**src/rtl/rename_table_pkg.sv**
```systemverilog
// Shared constants and helpers for the register alias table write side.
package rename_table_pkg;

    localparam int DEF_PR_ADDR_W      = 5;
    localparam int DEF_NUM_PHYS       = 32;
    localparam int DEF_FL_DEPTH       = 32;
    localparam int ARCH_W             = 4;
    localparam int NUM_ARCH_RENAMED   = 10;
    localparam int FIRST_RENAMED_ARCH = 2;
    localparam int FIRST_FREE_PHYS    = FIRST_RENAMED_ARCH + NUM_ARCH_RENAMED;

    // Arch 0/1 are hardwired constants; 12..15 do not exist and get the same treatment.
    function automatic logic is_renamed(input logic [ARCH_W-1:0] arch);
        return (arch >= ARCH_W'(FIRST_RENAMED_ARCH)) && (arch < ARCH_W'(FIRST_FREE_PHYS));
    endfunction

endpackage

```
**src/rtl/rename_table_if.sv**
```systemverilog
// Allocation / writeback / free handshake and RAT view between rename and the alias table.
interface rename_table_if #(
    parameter int PR_ADDR_W = rename_table_pkg::DEF_PR_ADDR_W
);
    import rename_table_pkg::*;

    logic                                  alloc_valid;
    logic [ARCH_W-1:0]                     alloc_arch;
    logic                                  alloc_ready;
    logic [PR_ADDR_W-1:0]                  alloc_phys;
    logic [PR_ADDR_W-1:0]                  alloc_old_phys;
    logic                                  wb_valid;
    logic [PR_ADDR_W-1:0]                  wb_phys;
    logic                                  free_valid;
    logic [PR_ADDR_W-1:0]                  free_phys;
    logic [NUM_ARCH_RENAMED-1:0]           rat_done;
    logic [PR_ADDR_W*NUM_ARCH_RENAMED-1:0] rat_aliases;
    logic [PR_ADDR_W:0]                    fl_count;

    modport master (
        output alloc_valid, alloc_arch, wb_valid, wb_phys, free_valid, free_phys,
        input  alloc_ready, alloc_phys, alloc_old_phys, rat_done, rat_aliases, fl_count
    );

    modport slave (
        input  alloc_valid, alloc_arch, wb_valid, wb_phys, free_valid, free_phys,
        output alloc_ready, alloc_phys, alloc_old_phys, rat_done, rat_aliases, fl_count
    );

endinterface

```
**src/rtl/rename_free_list.sv**
```systemverilog
// FIFO of unallocated physical registers, preloaded at reset with the non-architectural ones.
module rename_free_list
    import rename_table_pkg::*;
#(
    parameter int PR_ADDR_W = DEF_PR_ADDR_W,
    parameter int FL_DEPTH  = DEF_FL_DEPTH,
    parameter int NUM_PHYS  = DEF_NUM_PHYS
) (
    input  logic                 clk,
    input  logic                 rst_n,
    input  logic                 push,
    input  logic [PR_ADDR_W-1:0] push_phys,
    input  logic                 pop,
    output logic [PR_ADDR_W-1:0] head,
    output logic [PR_ADDR_W:0]   count
);

    localparam int PTR_W   = $clog2(FL_DEPTH);
    localparam int PRELOAD = NUM_PHYS - FIRST_FREE_PHYS;

    logic [PR_ADDR_W-1:0] mem_q [FL_DEPTH];
    logic [PTR_W-1:0]     head_ptr;
    logic [PTR_W-1:0]     tail_ptr;
    logic [PR_ADDR_W:0]   count_q;
    logic                 push_ok;
    logic                 pop_ok;

    // A full list silently drops the push; an empty list ignores the pop.
    assign push_ok = push && (count_q != (PR_ADDR_W+1)'(FL_DEPTH));
    assign pop_ok  = pop && (count_q != '0);

    always_ff @(posedge clk or negedge rst_n) begin
        if (!rst_n) begin
            for (int unsigned i = 0; i < FL_DEPTH; i++) begin
                mem_q[i] <= (i < unsigned'(PRELOAD)) ? PR_ADDR_W'(i + FIRST_FREE_PHYS) : '0;
            end
            head_ptr <= '0;
            tail_ptr <= PTR_W'(PRELOAD);
            count_q  <= (PR_ADDR_W+1)'(PRELOAD);
        end else begin
            if (push_ok) begin
                mem_q[tail_ptr] <= push_phys;
                tail_ptr        <= tail_ptr + 1'b1;
            end
            if (pop_ok) begin
                head_ptr <= head_ptr + 1'b1;
            end
            case ({push_ok, pop_ok})
                2'b10:   count_q <= count_q + 1'b1;
                2'b01:   count_q <= count_q - 1'b1;
                default: count_q <= count_q;
            endcase
        end
    end

    assign head  = mem_q[head_ptr];
    assign count = count_q;

endmodule

```
**src/rtl/rename_table.sv**
```systemverilog
// Register alias table write side: allocates phys destinations, tracks done bits, recycles freed regs.
module rename_table
    import rename_table_pkg::*;
#(
    parameter int PR_ADDR_W = DEF_PR_ADDR_W,
    parameter int NUM_PHYS  = DEF_NUM_PHYS,
    parameter int FL_DEPTH  = DEF_FL_DEPTH
) (
    input  logic           clk,
    input  logic           rst_n,
    rename_table_if.slave  rt
);

    logic [PR_ADDR_W-1:0]        alias_q [NUM_ARCH_RENAMED];
    logic [NUM_ARCH_RENAMED-1:0] done_q;
    logic [PR_ADDR_W-1:0]        fl_head;
    logic [PR_ADDR_W:0]          fl_cnt;
    logic                        renamed;
    logic                        fl_empty;
    logic                        fire;
    logic                        push;

    assign renamed  = is_renamed(rt.alloc_arch);
    assign fl_empty = (fl_cnt == '0);
    assign fire     = rt.alloc_valid && renamed && !fl_empty;
    assign push     = rt.free_valid && (rt.free_phys > PR_ADDR_W'(1));

    rename_free_list #(
        .PR_ADDR_W (PR_ADDR_W),
        .FL_DEPTH  (FL_DEPTH),
        .NUM_PHYS  (NUM_PHYS)
    ) u_free_list (
        .clk       (clk),
        .rst_n     (rst_n),
        .push      (push),
        .push_phys (rt.free_phys),
        .pop       (fire),
        .head      (fl_head),
        .count     (fl_cnt)
    );

    always_comb begin
        rt.alloc_ready    = 1'b1;
        rt.alloc_phys     = '0;
        rt.alloc_old_phys = '0;
        if (renamed) begin
            rt.alloc_ready = !fl_empty;
            rt.alloc_phys  = fl_head;
            for (int unsigned i = 0; i < NUM_ARCH_RENAMED; i++) begin
                if (rt.alloc_arch == ARCH_W'(i + FIRST_RENAMED_ARCH)) begin
                    rt.alloc_old_phys = alias_q[i];
                end
            end
        end
    end

    // Allocation is written after the writeback CAM so it wins on the same entry.
    always_ff @(posedge clk or negedge rst_n) begin
        if (!rst_n) begin
            for (int unsigned i = 0; i < NUM_ARCH_RENAMED; i++) begin
                alias_q[i] <= PR_ADDR_W'(i + FIRST_RENAMED_ARCH);
            end
            done_q <= '1;
        end else begin
            for (int unsigned i = 0; i < NUM_ARCH_RENAMED; i++) begin
                if (rt.wb_valid && (alias_q[i] == rt.wb_phys)) begin
                    done_q[i] <= 1'b1;
                end
                if (fire && (rt.alloc_arch == ARCH_W'(i + FIRST_RENAMED_ARCH))) begin
                    alias_q[i] <= fl_head;
                    done_q[i]  <= 1'b0;
                end
            end
        end
    end

    always_comb begin
        rt.rat_aliases = '0;
        for (int unsigned i = 0; i < NUM_ARCH_RENAMED; i++) begin
            rt.rat_aliases[i*PR_ADDR_W +: PR_ADDR_W] = alias_q[i];
        end
    end

    assign rt.rat_done = done_q;
    assign rt.fl_count = fl_cnt;

    a_legal_arch: assert property (@(posedge clk) disable iff (!rst_n)
        rt.alloc_valid |-> (rt.alloc_arch < ARCH_W'(FIRST_FREE_PHYS)));
    a_legal_free: assert property (@(posedge clk) disable iff (!rst_n)
        rt.free_valid |-> (rt.free_phys > PR_ADDR_W'(1)));
    a_no_overflow: assert property (@(posedge clk) disable iff (!rst_n)
        rt.free_valid |-> (fl_cnt != (PR_ADDR_W+1)'(FL_DEPTH)));

endmodule

```
**src/flat_wrapper.sv**
```systemverilog
// flat-port wrapper written by rule: the top's interface ports become plain ports
module rename_table_flat import rename_table_pkg::*;
#(
    parameter int PR_ADDR_W = DEF_PR_ADDR_W,
    parameter int NUM_PHYS  = DEF_NUM_PHYS,
    parameter int FL_DEPTH  = DEF_FL_DEPTH
)
  (clk, rst_n, rt_alloc_valid, rt_alloc_arch, rt_wb_valid, rt_wb_phys, rt_free_valid, rt_free_phys, rt_alloc_ready, rt_alloc_phys, rt_alloc_old_phys, rt_rat_done, rt_rat_aliases, rt_fl_count);
  rename_table_if #(.PR_ADDR_W(PR_ADDR_W)) rt_i ();
  input  logic clk;
  input  logic rst_n;
  input wire logic [$bits(rt_i.alloc_valid)-1:0] rt_alloc_valid;
  input wire logic [$bits(rt_i.alloc_arch)-1:0] rt_alloc_arch;
  input wire logic [$bits(rt_i.wb_valid)-1:0] rt_wb_valid;
  input wire logic [$bits(rt_i.wb_phys)-1:0] rt_wb_phys;
  input wire logic [$bits(rt_i.free_valid)-1:0] rt_free_valid;
  input wire logic [$bits(rt_i.free_phys)-1:0] rt_free_phys;
  output wire logic [$bits(rt_i.alloc_ready)-1:0] rt_alloc_ready;
  output wire logic [$bits(rt_i.alloc_phys)-1:0] rt_alloc_phys;
  output wire logic [$bits(rt_i.alloc_old_phys)-1:0] rt_alloc_old_phys;
  output wire logic [$bits(rt_i.rat_done)-1:0] rt_rat_done;
  output wire logic [$bits(rt_i.rat_aliases)-1:0] rt_rat_aliases;
  output wire logic [$bits(rt_i.fl_count)-1:0] rt_fl_count;
  assign rt_i.alloc_valid = rt_alloc_valid;
  assign rt_i.alloc_arch = rt_alloc_arch;
  assign rt_i.wb_valid = rt_wb_valid;
  assign rt_i.wb_phys = rt_wb_phys;
  assign rt_i.free_valid = rt_free_valid;
  assign rt_i.free_phys = rt_free_phys;
  assign rt_alloc_ready = rt_i.alloc_ready;
  assign rt_alloc_phys = rt_i.alloc_phys;
  assign rt_alloc_old_phys = rt_i.alloc_old_phys;
  assign rt_rat_done = rt_i.rat_done;
  assign rt_rat_aliases = rt_i.rat_aliases;
  assign rt_fl_count = rt_i.fl_count;
  rename_table #(.PR_ADDR_W(PR_ADDR_W), .NUM_PHYS(NUM_PHYS), .FL_DEPTH(FL_DEPTH)) u_core (.clk(clk), .rst_n(rst_n), .rt(rt_i));
endmodule
```
**config.mk**
```make
export PLATFORM = asap7
export DESIGN_NAME = rename_table_flat
export DESIGN_NICKNAME = d
export VERILOG_FILES = /design/src/rtl/rename_table_pkg.sv /design/src/rtl/rename_table_if.sv /design/src/rtl/rename_free_list.sv /design/src/rtl/rename_table.sv /design/src/flat_wrapper.sv
export SDC_FILE = /design/constraint.sdc
export NUM_CORES = 1
export LEC_CHECK = 0
export BUFFER_PORTS_ARGS = -buffer_cell BUFx2_ASAP7_75t_R
export CORE_ASPECT_RATIO = 1.1
export CORE_MARGIN = 1.2
export CORE_UTILIZATION = 61
export CORNER = BC
export CTS_CLUSTER_DIAMETER = 30
export DETAILED_ROUTE_END_ITERATION = 8
export PLACE_DENSITY = 0.85
export SYNTH_ARGS = -nofsm -noshare
export SYNTH_HDL_FRONTEND = slang
export SYNTH_SLANG_ARGS = --single-unit
```
**constraint.sdc**
```tcl
# times in ps, capacitances in fF
create_clock -name clk -period 274 [get_ports clk]
set_input_delay 13.7 -clock clk [delete_from_list [all_inputs] [get_ports clk]]
set_output_delay 13.7 -clock clk [all_outputs]
set_load 1 [all_outputs]
```
Yosys cells after proc, flatten, opt, wreduce, memory -nomap -nowiden
Index checks and enable logic that the tools add are counted.

word-level totals
  register bits = 236

operators by class
  equality and inequality tests = 23
  magnitude comparators = 6
  $add $sub $neg = 4
  bitwise gates (word level) = 2
  reduce and logical (&&, ||, !) cells = 41
  multiplexer cells = 40

operator list
  cell                   count
  $bwmux W160            1
  $mux W5                15
  $eq A5 B5 Y1           10
  $logic_and A1 B1 Y1    27
  $bmux W5 S5            1
  $demux W5 S5           1
  $reduce_bool A2 Y1     11
  $mux W1                21
  $eq A4 B3 Y1 const B   4
  $eq A4 B4 Y1 const B   4
  $ge A6 B6 Y1 const B   2
  $not A5 Y6             2
  $pmux W6 S2            1
  $add A5 B1 Y5 const B  2
  $eq A4 B2 Y1 const B   2
  $add A6 B1 Y6 const B  1
  $logic_not A6 Y1       1
  $lt A6 B1 Y1 const B   1
  $ne A6 B6 Y1 const B   1
  $reduce_bool A6 Y1     1
  $sub A6 B1 Y6 const B  1
  $gt A5 B1 Y1 const B   1
  $ge A4 B2 Y1 const B   1
  $lt A4 B4 Y1 const B   1
  other kinds (3)        3

Depth between registers and ports, before layout
  depth in word-level cells = 12
  depth in mapped cells = 12

By module
A second synthesis with hierarchy kept.

second synthesis, totals
  cells, all modules = 1427
  area total of the unflattened synthesis = 197.865 µm²

by module, submodules not included
  module            instances  area each (µm²)  cells an instance
  rename_free_list  1          137.971          975
  rename_table      1          59.895           452

Least setup slack after synthesis
Ideal clock, no wire load.

  path kind = reg-to-reg
  from = register u_core.u_free_list.count_q[2], in the netlist u_core.u_free_list.count[2]
  to = register u_core.u_free_list.count_q[4], in the netlist u_core.u_free_list.count[4]
  required time = 259.3 ps
  stages on the path, launching flop included = 11
  path slack = 13.7 ps
  period minus slack after synthesis = 260.3 ps
  setup time = 14.7 ps
  data arrival time = 245.6 ps
  cell sequence = DFFASRHQNx1 AND5x1 AO221x1 BUFx6f BUFx6f NAND2x2 INVx2 FAx1 NOR3x1 AO32x1 XNOR2x2

on the way
  longest elaborated chain between the ends = 6
  elaborated cells on any way between the ends = 13

RTL lines
  element                                                                RTL line                source
  start: declaration                                                     rename_free_list.sv:24  logic [PR_ADDR_W:0] count_q;
  start signal: assignment                                               rename_free_list.sv:39  count_q <= (PR_ADDR_W+1)'(PRELOAD);
  start signal: assignment                                               rename_free_list.sv:49  2'b10: count_q <= count_q + 1'b1;
  start signal: assignment                                               rename_free_list.sv:50  2'b01: count_q <= count_q - 1'b1;
  parallel branches: the longest is 6 deep, another holds $sub A6 B1 Y6  --

Parallel ways; which one is timed is not known.
A chain may end at the register's enable or synchronous reset.

Worst setup path after layout
  from = register u_core.u_free_list.head_ptr[0]
  to = output port rt_alloc_phys[2]

on the way
  longest elaborated chain between the ends = 5

RTL lines
  element                                      RTL line                source
  start: declaration                           rename_free_list.sv:22  logic [PTR_W-1:0] head_ptr;
  start signal: assignment                     rename_free_list.sv:46  head_ptr <= head_ptr + 1'b1;
  $not A5 Y6 (not written as such)             rename_free_list.sv:56  assign head = mem_q[head_ptr];
  $bmux W5 S5                                  rename_free_list.sv:56
  $mux W5 (not written as such) (2 in series)  rename_free_list.sv:56
  $mux W5                                      rename_table.sv:46      if (renamed) begin
  end: declaration                             flat_wrapper.sv:19      output wire logic [$bits(rt_i.alloc_phys)-1:0] rt_alloc_phys;

No other way between the ends. The select of a mux whose other input is x is not followed.

==> results.md <==
- Status: complete, but fails checks
- Failing checks: negative hold slack, negative setup slack
- Mapped Area: 193.9 sq um
- Xor and xnor area share after synthesis: 4.798%
- DIE HEIGHT: 21.10 um
- Placer Congestion: 0.5832
- Num CTS Buffers: 27
- Via count: 14220
- CTS tree: done
- Netlist cell types: 42
- RSZ-0062 raised after global routing: true
- Reg-to-reg setup timing slack: -6 ps
- Worst Path Max Fanout: 15
- Pre-CTS setup slack: 11.79 ps
- Startpoint types: register
- Root buffer cell: BUFx4
- Slew Limit Fails: 0
- NetSw: 2.872 mW
- Critical path cell sequence: BUFx6f > BUFx10 > OA211x2 > OR3x1 > AO32x1 > OA21x2 > AND2x2 > BUFx3
- Max H-tree Level: 1
- Main combinational cell family by area after synthesis: simple AND/OR/NAND/NOR gates
- Slowest stage delay, CP: 49 ps
- Yosys warns: 1
- WHS: -0.09143 ps
- Period utilization: 115.0%
- Most frequent cells in the layout: DFFASRHQNx1 (236), TIEHIx1 (236), AO21x1 (184)
- Fill count: 1512
- Setup WS post-layout: -41.21 ps
- Largest net degree at the start of global routing: 48
- Req. time, crit path: 260 ps
- Sequential power share: 36.4%
- Logic pwr share: 50.1%
- Arrival time at the worst endpoint: 302 ps
- Starting Density: 62.47%
- Critical path type: register to primary output
- Clk Latency, worst-skew pair: 75 ps
- Die width: 19.40 um
- Final Hold Viols: 1
- Predominant post-synthesis flop cell: DFFASRHQNx1
- Detailed placement HPWL: 3.028 mm
- Leak pwr: 117.7 nW
- Crit. End Element: primary output
- Area grow syn2layout: 15.19%
- Synth async-reset ratio: 100.0%
- WL per Instance: 2.496 um
- Post-route insts no fill: 1844
- Family with the most delay on the worst path: compound AO/OA/AOI/OAI gates
- Crit path buffers/inverters: 3
- Core area: 310.3 sq um
- #FFs+latches synth: 236
- Layout cell share with drive strength beyond 1: 31.03%
- Max stage delay cell, worst path: DFFASRHQNx1
- PD cells: 35860 mW/mm^2
- Slew margin rel.: 27.79%
- Die area: 409.2 sq um
- Vias in the first global route: 12630
- Worst hold path class: primary input to register
- Crit path time final: 315.2 ps
- Placed Instances: 1759
- Post-synthesis compound-gate area fraction: 20.62%
- Max Fclk: 3173 MHz
- Adder-Cell Fraction of Synth Area: 0.1053%
- Detailed Route Iter0 Violations: 429
- Post-route DRC: 0
- # diodes: 0
- Vias per cell: 7.714
- Sequential cell area fraction in the yosys report: 46.15%
- Post-Synthesis Cells: 1352
- Clock buffer depth: 3
- Final setup violation count: 12
- Nets: 1715
- Grt ovf: 0
- # IOs: 96
- Clock power frac: 13.5%
- P_int: 5.135 mW
- Post-synthesis simple-gate area fraction: 21.54%
- DRT Wirelength: 4.602 mm
- Row cnt: 68
- First-pass GRT wire length: 7.026 mm
- Max-cap violation count: 0
- Switching Fraction: 35.87%
- VDD IR max: 9.627 mV
- Syn avg cell area: 0.1434 sq um
- GRT Resource Usage Total: 13.08%
- # port buffers: 95
- Worst Max-Slew Pin Slew: 231.1 ps
- Post-route ant nets: 0
- Clock skew: 7.523 ps
- Clk sink count: 236
- Router iterations before antenna repair: 4
- Clock transition at path regs: 13 ps
## per-stage QoR
step	cell area (sq um)	hold slack [ps]	util [%]	power (mW)	setup TNS [ps]
2_1_floorplan	204.1	-12.09	-	5.895	0
3_3_place_gp	210.9	27.05	67.96	6.487	0
3_5_place_dp	210.9	26.17	67.96	6.543	0
4_1_cts	222.2	0.2858	71.61	7.882	-169.1
5_1_grt	223.3	0.1641	71.96	8.203	-257.8
6_report	223.3	-0.09143	71.96	8.008	-239.4
## worst min-delay path, delay by kind of cell
| kind | cells | cell delay (ps) |
|---|---|---|
| buf+inv | 2 | 43 |
| compound gates | 1 | 24 |
## cell type report
type	instances	area (sq um)	area share (%)
Clock buffer	42	6.707	3.003
Timing Repair Buffer	174	16.34	7.319
Tap cell	136	3.966	1.776
Inverter	111	4.957	2.220
Tie cell	236	10.32	4.623
Multi-Input combinational cell	909	91.55	41.00
Sequential cell	236	89.46	40.06
## registers in the layout, indices dropped and copies added (netlist names)
| register | cells |
|---|---|
| u_core.rt.rat_aliases | 50 |
| u_core.u_free_list.head_ptr | 5 |
| u_core.u_free_list.tail_ptr | 5 |
| u_core.u_free_list.mem_q | 160 |
| u_core.u_free_list.count | 6 |
| u_core.rt.rat_done | 10 |
## power by group through the flow
stage	Clock (mW)	Combinational, mW	Sequential, mW
after detailed placement	0	3.61	2.93
after global routing	1.12	4.14	2.94
after global placement	0	3.56	2.93
after floorplan	0	3.08	2.81
final	1.08	4.01	2.92
after CTS	1.08	3.91	2.90
## synthesized netlist by cell type (9+ instances only)
master,instances,area share (%)
AND2x2,65,2.9
OA21x2,108,5.7
OA211x2,43,2.6
OR2x2,11,0.50
BUFx3,20,0.90
NOR2x1,142,6.4
NAND2x1,149,6.7
INVx1,107,2.4
AND4x1,21,1.1
AO21x1,184,8.3
OR3x1,33,1.5
OR4x1,10,0.53
AOI221x1,9,0.95
XNOR2x2,16,1.3
BUFx2,64,2.4
DFFASRHQNx1,236,46
AND3x1,16,0.72
XOR2x2,42,3.5
## per-layer routing
metal | GRT usage [%] | routed length [um] | up-vias
M1 | - | - | 4951
M2 | 30.31 | 1375 | 7776
M3 | 28.56 | 2448 | 1350
M4 | 2.131 | 654 | 143
M5 | 2.481 | 117 | 2
M6 | 0.01514 | 0 | 2
M7 | 0.1362 | 5 | -
## path summary, 6_finish.rpt
path,start,to,depth (start not counted)
hold reg to reg,u_core.u_free_list.mem_q[156]$_DFFE_PN0P_,u_core.u_free_list.mem_q[156]$_DFFE_PN0P_,1
setup / recovery,u_core.u_free_list.head_ptr[0]$_DFFE_PN0P_,rt_alloc_phys[2],8
setup reg to reg,u_core.u_free_list.head_ptr[0]$_DFFE_PN0P_,u_core.rt.rat_aliases[24]$_DFFE_PN0P_,11
hold / removal,rt_free_phys[3],u_core.u_free_list.mem_q[43]$_DFFE_PN0P_,3
max in group asynchronous,rst_n,u_core.u_free_list.mem_q[100]$_DFFE_PN1P_,6
min in group asynchronous,rst_n,u_core.rt.rat_aliases[28]$_DFFE_PN0P_,6
## cells by family after synthesis
| logic type | count (synthesis) |
|---|---|
| AO/OA/AOI/OAI | 388 |
| XOR/XNOR | 58 |
| adder cells (fa/ha/maj) | 1 |
| buffers and inverters | 206 |
| flip-flops | 236 |
| other | 1 |
| AND/OR/NAND/NOR | 462 |
## repair_timing
action	CTS	global route
hold buffers	14	1
gates resized for setup	20	8
gates cloned	7	3
endpoints found under the setup margin	5	13
hold endpoints to repair	214	1
setup buffers	17	2
pin swaps	3	15
(Power assumes the default switching activity.)
